## config.mk

```make
export PLATFORM = asap7
export DESIGN_NAME = jc_phase_decoder
export DESIGN_NICKNAME = d
export VERILOG_FILES = /design/src/rtl/jc_phase_decoder.sv
export SDC_FILE = /design/constraint.sdc
export NUM_CORES = 1
export LEC_CHECK = 0
export BUFFER_PORTS_ARGS = -buffer_cell BUFx4_ASAP7_75t_R
export CORE_ASPECT_RATIO = 0.9
export CORE_MARGIN = 1.5
export CORE_UTILIZATION = 45
export CORNER = BC
export DETAILED_ROUTE_END_ITERATION = 8
export HOLD_SLACK_MARGIN = 6.0
export PLACE_DENSITY = 0.68
export SYNTH_ARGS = -nofsm -noshare
export SYNTH_HDL_FRONTEND = slang
export SYNTH_SLANG_ARGS = --single-unit
export TNS_END_PERCENT = 10
```

## constraint.sdc

```tcl
# times in ps, capacitances in fF
create_clock -name clk -period 610 [get_ports clk]
set_clock_uncertainty 20 [all_clocks]
set_input_delay 61 -clock clk [delete_from_list [all_inputs] [get_ports clk]]
set_output_delay 61 -clock clk [all_outputs]
set_load 0.5 [all_outputs]
```

## src/rtl/jc_phase_decoder.sv

```systemverilog
// -----------------------------------------------------------------------------
// jc_phase_decoder
//
// Decodes the N-bit Johnson counter code from the upstream counter into a
// registered phase index and a one-hot phase strobe. Every accepted code is
// checked for legality and for a legal single-step advance (hold or +1 modulo
// 2N). Completed revolutions (phase 2N-1 -> 0) are counted.
//
// Handshake: there is no back-pressure. jc_in is accepted on every posedge
// with en=1; with en=0 all state holds and the pulse outputs are 0.
//
// Ports
//   clk           clock, all logic on posedge
//   rst           synchronous active-high reset, priority over en and err_clr
//   en            sample enable
//   jc_in         Johnson code, bit 0 is the LSB
//   err_clr       clears err_sticky (a same-cycle new error wins)
//   phase_idx     phase 0..2N-1 of the last legal sample
//   phase_onehot  bit phase_idx set while valid=1, all zero otherwise
//   valid         last accepted sample was legal
//   illegal       1-cycle pulse: accepted sample is not a Johnson code
//   step_err      1-cycle pulse: legal sample neither held nor advanced by 1
//   rev_tick      1-cycle pulse: phase wrapped 2N-1 -> 0
//   rev_cnt       revolutions since reset, wraps silently
//   err_sticky    set by illegal or step_err, held until err_clr
// -----------------------------------------------------------------------------
module jc_phase_decoder #(
   parameter int N     = 4,
   parameter int CNT_W = 8,
   localparam int IW   = $clog2(2 * N)
) (
   input  logic             clk,
   input  logic             rst,
   input  logic             en,
   input  logic [N-1:0]     jc_in,
   input  logic             err_clr,
   output logic [IW-1:0]    phase_idx,
   output logic [2*N-1:0]   phase_onehot,
   output logic             valid,
   output logic             illegal,
   output logic             step_err,
   output logic             rev_tick,
   output logic [CNT_W-1:0] rev_cnt,
   output logic             err_sticky
);

   localparam logic [IW-1:0] LAST_PHASE = IW'(2 * N - 1);

   // primed: phase_idx holds a trusted previous phase, so step and wrap
   // checks are meaningful. Cleared by reset and by any illegal sample.
   logic primed;

   logic [N-1:0]    pat;
   logic            dec_legal;
   logic [IW-1:0]   dec_idx;
   logic [2*N-1:0]  dec_onehot;
   logic [IW-1:0]   next_idx;
   logic            is_step_err;
   logic            is_wrap;

   // Compare the input against every legal code. Phase k has k LSB ones for
   // k <= N, otherwise the top 2N-k bits set.
   always_comb begin
      pat        = '0;
      dec_legal  = 1'b0;
      dec_idx    = '0;
      dec_onehot = '0;
      for (int k = 0; k < 2 * N; k++) begin
         for (int b = 0; b < N; b++) begin
            pat[b] = (k <= N) ? (b < k) : (b >= k - N);
         end
         if (jc_in == pat) begin
            dec_legal     = 1'b1;
            dec_idx       = IW'(k);
            dec_onehot    = '0;
            dec_onehot[k] = 1'b1;
         end
      end
   end

   always_comb begin
      next_idx    = (phase_idx == LAST_PHASE) ? '0 : phase_idx + IW'(1);
      is_step_err = primed && (dec_idx != phase_idx) && (dec_idx != next_idx);
      is_wrap     = primed && (phase_idx == LAST_PHASE) && (dec_idx == '0);
   end

   always_ff @(posedge clk) begin
      if (rst) begin
         phase_idx    <= '0;
         phase_onehot <= '0;
         valid        <= 1'b0;
         illegal      <= 1'b0;
         step_err     <= 1'b0;
         rev_tick     <= 1'b0;
         rev_cnt      <= '0;
         err_sticky   <= 1'b0;
         primed       <= 1'b0;
      end else begin
         illegal  <= 1'b0;
         step_err <= 1'b0;
         rev_tick <= 1'b0;
         // Clear first; a new error below overrides it in the same cycle.
         if (err_clr) begin
            err_sticky <= 1'b0;
         end
         if (en) begin
            if (!dec_legal) begin
               illegal      <= 1'b1;
               valid        <= 1'b0;
               phase_onehot <= '0;
               primed       <= 1'b0;
               err_sticky   <= 1'b1;
            end else begin
               phase_idx    <= dec_idx;
               phase_onehot <= dec_onehot;
               valid        <= 1'b1;
               primed       <= 1'b1;
               if (is_step_err) begin
                  step_err   <= 1'b1;
                  err_sticky <= 1'b1;
               end
               if (is_wrap) begin
                  rev_tick <= 1'b1;
                  rev_cnt  <= rev_cnt + CNT_W'(1);
               end
            end
         end
      end
   end

endmodule

```

# After elaboration in Yosys (flattened, before gate mapping)

Cells that the tools add are included.
W data, S select, Z words.

RAM bits: 0
Memories: 0
Bits in latches: 0
Flip-flop bits (word level): 24
ROM bits: 0
Word-level logic and storage cells: 65
Input bits: 8
Output and inout bits: 24

Reduce and logical (&&, ||, !) cells: 10
Bitwise logic cells: 2
Div/mod/pow operators: 0
$lt $le $gt $ge: 0
Multiply operators: 0
Equal/unequal tests: 10
Shift-type cells: 0
Multiplexer cells: 33
Add/subtract/negate cells: 2

Operators with widths:

| cell                  | count |
|---|---|
| $mux W8               | 8 |
| $mux W3               | 7 |
| $mux W1               | 18 |
| $eq A4 B4 Y1 const B  | 4 |
| $add A8 B1 Y8 const B | 1 |
| $ne A3 B3 Y1          | 2 |
| $eq A4 B1 Y1 const B  | 1 |
| $eq A4 B2 Y1 const B  | 1 |
| $eq A4 B3 Y1 const B  | 1 |
| $logic_and A1 B1 Y1   | 4 |
| $logic_not A4 Y1      | 1 |
| $add A3 B1 Y3 const B | 1 |
| $eq A3 B3 Y1 const B  | 1 |
| $logic_not A3 Y1      | 1 |
| $reduce_and A3 Y1     | 1 |
| $reduce_or A3 Y1      | 1 |
| $not A1 Y1            | 2 |
| $reduce_and A2 Y1     | 1 |
| $reduce_or A2 Y1      | 1 |

# Logic depth before layout (Yosys ltp)

Gate-level depths: netlist of the first run.

Depth in word-level cells: 14
Depth in mapped cells: 8

# Least setup slack after synthesis of the first run

OpenSTA, ideal clock, no wires.

Kind: input to register
Start point: input port jc_in[0]
End point: register rev_cnt[6]
Cell stages on the path: 7
Arrival time: 210.3 ps
Required time: 574.8 ps
Path slack: 364.4 ps
Setup time: 15.2 ps
Path buffers: 1
Cells stage by stage: OR4x1 -> OR3x2 -> OR2x2 -> BUFx6f -> OR4x1 -> NAND2x1 -> AND3x2

Cells in the longest elaborated chain, start to end: 11
Elaborated cells between the ends (all ways): 26
Classes of those cells: 7 x eq/ne; 15 x mux; 4 x reduce/logical

Ends and longest elaborated chain:

| element                         | line | source |
|---|---|---|
| start: declaration              | 35   | `input logic [N-1:0] jc_in,` |
| $eq A4 B1 Y1                    | 72   | `if (jc_in == pat) begin` |
| $mux W1                         | 72   |  |
| $mux W3 (6 in series)           | 72   |  |
| $logic_not A3 Y1                | 84   | `is_wrap = primed && (phase_idx == LAST_PHASE) && (dec_idx == '0);` |
| $logic_and A1 B1 Y1             | 84   |  |
| $reduce_and A3 Y1 (no line) (*) | n/a  |  |
| end signal: assignment          | 124  | `rev_cnt <= rev_cnt + CNT_W'(1);` |
| end: declaration                | 43   | `output logic [CNT_W-1:0] rev_cnt,` |

Mark *: on every way between the ends. The rest lies on a longest branch, timed or not.
A chain may end at the register's enable or synchronous reset.

# Final worst setup path of the first run

Start point: register phase_idx[1]
End point: register rev_cnt[6]

Cells in the longest elaborated chain, start to end: 4

Ends and longest elaborated chain:

| element                           | line | source |
|---|---|---|
| start: declaration                | 37   | `output logic [IW-1:0] phase_idx,` |
| start signal: assignment          | 114  | `phase_idx <= dec_idx;` |
| $eq A3 B3 Y1                      | 84   |  |
| $logic_and A1 B1 Y1 (2 in series) | 84   |  |
| $reduce_and A3 Y1 (no line)       | n/a  |  |

Every way passes these cells.

==> reports/results.ini, run 1 <==
[final_layout]
layout_common_cells=33 x INVx1, 31 x BUFx4, 24 x DFFHQNx1
num-fill-cells=249
antenna_cells=0
layout_commonest_cell=INVx1
final-seq-area_sq_um=7.00
area_growth_syn_to_layout_pct=19.2
layout-drive-gt1-share_pct=35.5
stdcell_count=249
multiInputGateArea_sq_um=11.3
nNetsFinal=212
fin_area_sq_um=24.6

[logic_synthesis]
syn_inst=178
synth_top_cell_by_area=DFFHQNx1
ys_types=29
seq_area_frac_synth_pct=33.9
syn_avg_cell_area_sq_um=0.116
ys.flop_type=DFFHQNx1
syn-num-nets=186
synth_top_area_share_pct=33.9
ys_ff_latch=24
synthTopCellsByArea=DFFHQNx1 34%, INVx1 7.0%, OR3x1 5.1%, OA21x2 4.9%, NOR2x1 4.7%
synthArstFlopShare_pct=0
ys_warn_count=1
syn-cell-area_sq_um=20.6

[drt]
post_drt_wl_per_cell_microns=1.61
antenna_left=0
vias_per_cell=6.32
num_vias=1573
drt_pass1_iterations=4
drc_errors=0
drt_iter0_drc=58
drt_wl_total_microns=401

[die]
rows=23
coreArea_sq_um=43.9
die_w_microns=10.1
dieArea_sq_um=95.5
start_util_pct=47.0
ios=32
die_h_microns=9.42

[clock_tree]
cts_htree_levels=1
clk_latency_ps=36
cts.path.max_buffers=2
cts_sinks=24
holdBufCountCts=0
cts_setup_buffers=0
cts_tree=done
clockRootBuffer=BUFx2
path_clk_slew_ps=30
post_cts_resized=0
cts_buffers=3

[global_route]
grt_overflow_total=0
grt_max_degree=19
grt_pass1_wl_microns=653
first_global_vias=1452
globalRouteTotalUtil_pct=5.25

[worst_hold_path]
hp-class=input port to flip-flop

[timing]
hold_viol_final=0
max_freq_mhz=4160
rsz0062_at_grt=false
setup_viol=0
fin_crit_ps=241
worst_slew_pin_slew_ps=86.1
slew_violations=0
min_period_over_period_pct=39.4
relSlewSlack_pct=73.1
finalSetupTns_ps=0

[power_and_ir_drop]
switchingPower_w=0.0000312
intPower_w=0.0000831
finalPower_w=0.000114
p_per_area_nw_per_um2=4650
power_frac_comb_pct=20.3
p_leak_nw=15.5
peakVddDrop_mv=1.40
seqPwrFrac_pct=54.7
clkPwrFrac_pct=25.1
netSwitchingFraction_pct=27.3

[placed_design]
dpl-instance-area_sq_um=24.2
gp_congestion=0.493
dpl.hpwl_microns=313
portBuffers=31
dp_cells=245

[setup_path]
critPathMaxFanout=11
cp-end-kind=flip-flop
crit_arrival_ps=249
criticalPathCategory=flip-flop to flip-flop
start_kind=flip-flop
crit_required_ps=618

[flow_run]
drv_cap=0

[status]
status=complete, no violations

[registers in the layout, summed over array words and instances (netlist names)]
name and flops:
phase_onehot 8, rev_cnt 8, phase_idx 3, err_sticky 1
illegal 1, primed 1, rev_tick 1, step_err 1
[power groups by stage]
| stage | Sequential [W] | Clock, W | Combinational, W |
|---|---|---|---|
| 2_1_floorplan | 0.0000639 | 0 | 0.0000192 |
| 3_3_place_gp | 0.0000648 | 0 | 0.0000231 |
| 3_5_place_dp | 0.0000648 | 0 | 0.0000232 |
| 4_1_cts | 0.0000625 | 0.0000296 | 0.0000233 |
| 5_1_grt | 0.0000626 | 0.0000308 | 0.0000243 |
| 6_report | 0.0000625 | 0.0000287 | 0.0000232 |
[routing by layer]
metal / part of all wire, % / track usage, % / vias to the layer above / wire length, microns
M7: 0 / 0 / - / 0
M3: 48 / 10.4 / 99 / 194
M1: - / - / 649 / -
M5: 2.7 / 1.69 / 0 / 11
M6: 0 / 0 / 0 / 0
M2: 40 / 11.8 / 802 / 160
M4: 8.7 / 1.52 / 23 / 35
[stage by stage]
| step | hold WS [ps] | utilization [%] | setup slack, ps |
|---|---|---|---|
| after floorplan | 26.0 | - | 364 |
| after global placement | 28.2 | 55.2 | 334 |
| after detailed placement | 27.8 | 55.2 | 330 |
| after CTS | 22.1 | 56.0 | 370 |
| after global routing | 22.0 | 56.0 | 363 |
| final | 23.0 | 56.0 | 369 |
[critical path, cell delays in order (launching register included)]
cell and delay, ps:
DFFHQNx1 59, OR4x1 31, OR3x2 29, OR2x2 30, OR4x1 33, NAND2x1 9, AND3x2 21
[logic make-up (layout without fill, tap and decap cells)]
family / count (synthesis) / in the layout / synth area share, %
AOI/OAI and AO/OA: 36 / 36 / 19.6
xor gates and xnor gates: 5 / 5 / 3.89
buffers and inverters: 43 / 68 / 11.3
DFF: 24 / 24 / 33.9
and+or+nand+nor: 70 / 70 / 31.2
[synth_stat cells (all sizes together), types with 5 or more instances]
library cell  count
AND2             10
AND3             11
AO21              9
BUF              10
DFFHQN           24
INV              33
NAND2             8
NOR2             11
OA21             10
OA211             6
OR3              13
OR4               6
XNOR2             5
[final timing paths]
kind                             endpoint  slack [ps]  cells after the start                         start
max               rev_cnt[6]$_SDFFE_PP0P_         369                      6     phase_idx[1]$_SDFFE_PP0P_
min                   rev_tick$_SDFF_PP0_          23                      2                           rst
max reg2reg       rev_cnt[6]$_SDFFE_PP0P_         369                      6     phase_idx[1]$_SDFFE_PP0P_
min reg2reg  phase_onehot[7]$_SDFFE_PP0P_          28                      2  phase_onehot[7]$_SDFFE_PP0P_
[cell type report]
cell class | instances | share of cell area, %
timing repair buffer | 31 | 12.9
tap | 46 | 5.46
multi-input combinational | 111 | 46.0
clock buffer | 4 | 1.36
sequential | 24 | 28.5
inverter | 33 | 5.87
Power figures use the tool's default switching activity.
==> inputs of run 2 (changes only) <==
==> constraint.sdc (replaced) <==
# times in ps, capacitances in fF
create_clock -name clk -period 230 [get_ports clk]
set_clock_uncertainty 20 [all_clocks]
set_input_delay 23 -clock clk [delete_from_list [all_inputs] [get_ports clk]]
set_output_delay 23 -clock clk [all_outputs]
set_load 0.5 [all_outputs]
==> run 2 against run 1 <==
Via count rose by 4.2%. Largest cell class unchanged. Critical path type unchanged. Critical path depth did not move. Worst setup slack got worse by 350 ps. Register-to-register slack got worse by 350 ps.
==> reports/results.ini, run 2 (synthesis gave the netlist of run 1 again) <==
[setup_path]
critPathMaxFanout=8
crit_required_ps=242
cp-end-kind=flip-flop
criticalPathCategory=flip-flop to flip-flop
crit_arrival_ps=223
crit_start=primed$_SDFFE_PP0P_
start_kind=flip-flop
r2r-start=primed$_SDFFE_PP0P_

[final_layout]
final-seq-area_sq_um=7.00
largestRegisters=phase_onehot: 8 flops, rev_cnt: 8 flops, phase_idx: 3 flops
post-route-util_pct=59.0
fin_area_sq_um=25.9
layout_common_cells=33 x INVx1, 31 x BUFx4, 24 x DFFHQNx1
multiInputGateArea_sq_um=11.3
num-fill-cells=236
nNetsFinal=228
layout_commonest_cell=INVx1
layout-drive-gt1-share_pct=40.2
antenna_cells=0
area_growth_syn_to_layout_pct=25.7

[timing]
worst_slew_pin_slew_ps=46.0
max_freq_mhz=4750
min_period_over_period_pct=91.5
worst_hold_slack_ps=8.75
relSlewSlack_pct=85.6
slew_violations=0
finalSetupTns_ps=0
setup_viol=0
rsz0062_at_grt=false
fin_crit_ps=210
hold_viol_final=0

[power_and_ir_drop]
p_per_area_nw_per_um2=11800
switchingPower_w=0.0000872
finalPower_w=0.000306
peakVddDrop_mv=3.78
clkPwrFrac_pct=23.2
power_frac_comb_pct=23.4
p_leak_nw=16.8
intPower_w=0.000218
seqPwrFrac_pct=53.4
netSwitchingFraction_pct=28.5

[placed_design]
portBuffers=31
dpl.hpwl_microns=322
dpl-instance-area_sq_um=25.3
gp_congestion=0.477

[clock_tree]
cts_setup_buffers=0
cts_htree_levels=1
path_clk_slew_ps=31
clockRootBuffer=BUFx2
cts_sinks=24
cts_buffers=3
cts.path.max_buffers=2
clk_latency_ps=37
cts_tree=done

[global_route]
first_global_vias=1503
grt_max_degree=18
grt_pass1_wl_microns=689
globalRouteTotalUtil_pct=5.55
grt_overflow_total=0

[drt]
vias_per_cell=6.18
post_drt_wl_per_cell_microns=1.55
antenna_left=0
drt_pass1_iterations=2
num_vias=1639
drt_iter0_drc=44
drc_errors=0
drt_wl_total_microns=411

[worst_hold_path]
hp-start=err_clr
hp-class=input port to flip-flop

[die]
ios=32
rows=23
start_util_pct=47.0
dieArea_sq_um=95.5
die_h_microns=9.42
die_w_microns=10.1
coreArea_sq_um=43.9

[flow_run]
drv_cap=0

[status]
status=complete, no violations

[run 2: worst paths after layout]
kind	endpoint	slack (ps)	depth (start not counted)
worst max-delay path	rev_cnt[7]$_SDFFE_PP0P_	20	6
worst min register to register	phase_onehot[7]$_SDFFE_PP0P_	29	2
worst max register to register	rev_cnt[7]$_SDFFE_PP0P_	20	6
worst min-delay path	err_sticky$_SDFF_PP0_	9	4
[run 2: area by class of cell]
type | instances | share of cell area (%)
repair buffers | 47 | 17.5
clock inverters | 1 | 0.281
flip-flops and latches | 24 | 27.0
clock buffers | 3 | 0.844
multi-input cells | 111 | 43.6
inverters | 33 | 5.57
well taps | 46 | 5.17
[run 2: power by group through the flow]
stage          Combinational, W   Clock, W  Sequential (W)
3_3_place_gp          0.0000696          0        0.000169
4_1_cts               0.0000718  0.0000721        0.000163
3_5_place_dp          0.0000699          0        0.000169
5_1_grt               0.0000746  0.0000768        0.000164
2_1_floorplan         0.0000508          0        0.000170
6_report              0.0000716  0.0000708        0.000163
[run 2: per-stage QoR]
step / worst slack (ps) / instances
6_report: 19.5 / 265
5_1_grt: 13.9 / 265
4_1_cts: 19.6 / 265
3_5_place_dp: 7.32 / 256
3_3_place_gp: 10.4 / 256
2_1_floorplan: 0.284 / 178
[run 2: timing repair]
action                                  in CTS  in global routing
gates resized for setup                      0                  0
endpoints found under the setup margin       0                  0
hold buffers                                 5                  0
hold endpoints to repair                    10                  0
[run 2: layer usage]
metal	global-route usage, %	vias up	wire length (microns)
M7	0	-	0
M3	9.84	99	182
M2	13.4	839	174
M1	-	681	-
M4	1.95	20	43
M6	0	0	0
M5	2.00	0	11
[run 2: worst max-delay path, cell delays in order (launching register included)]
cell	delay [ps]
DFFHQNx1	47
OR4x1	28
OR3x2	25
OR2x2	25
OR3x1	26
XNOR2x2	21
AND2x2	14
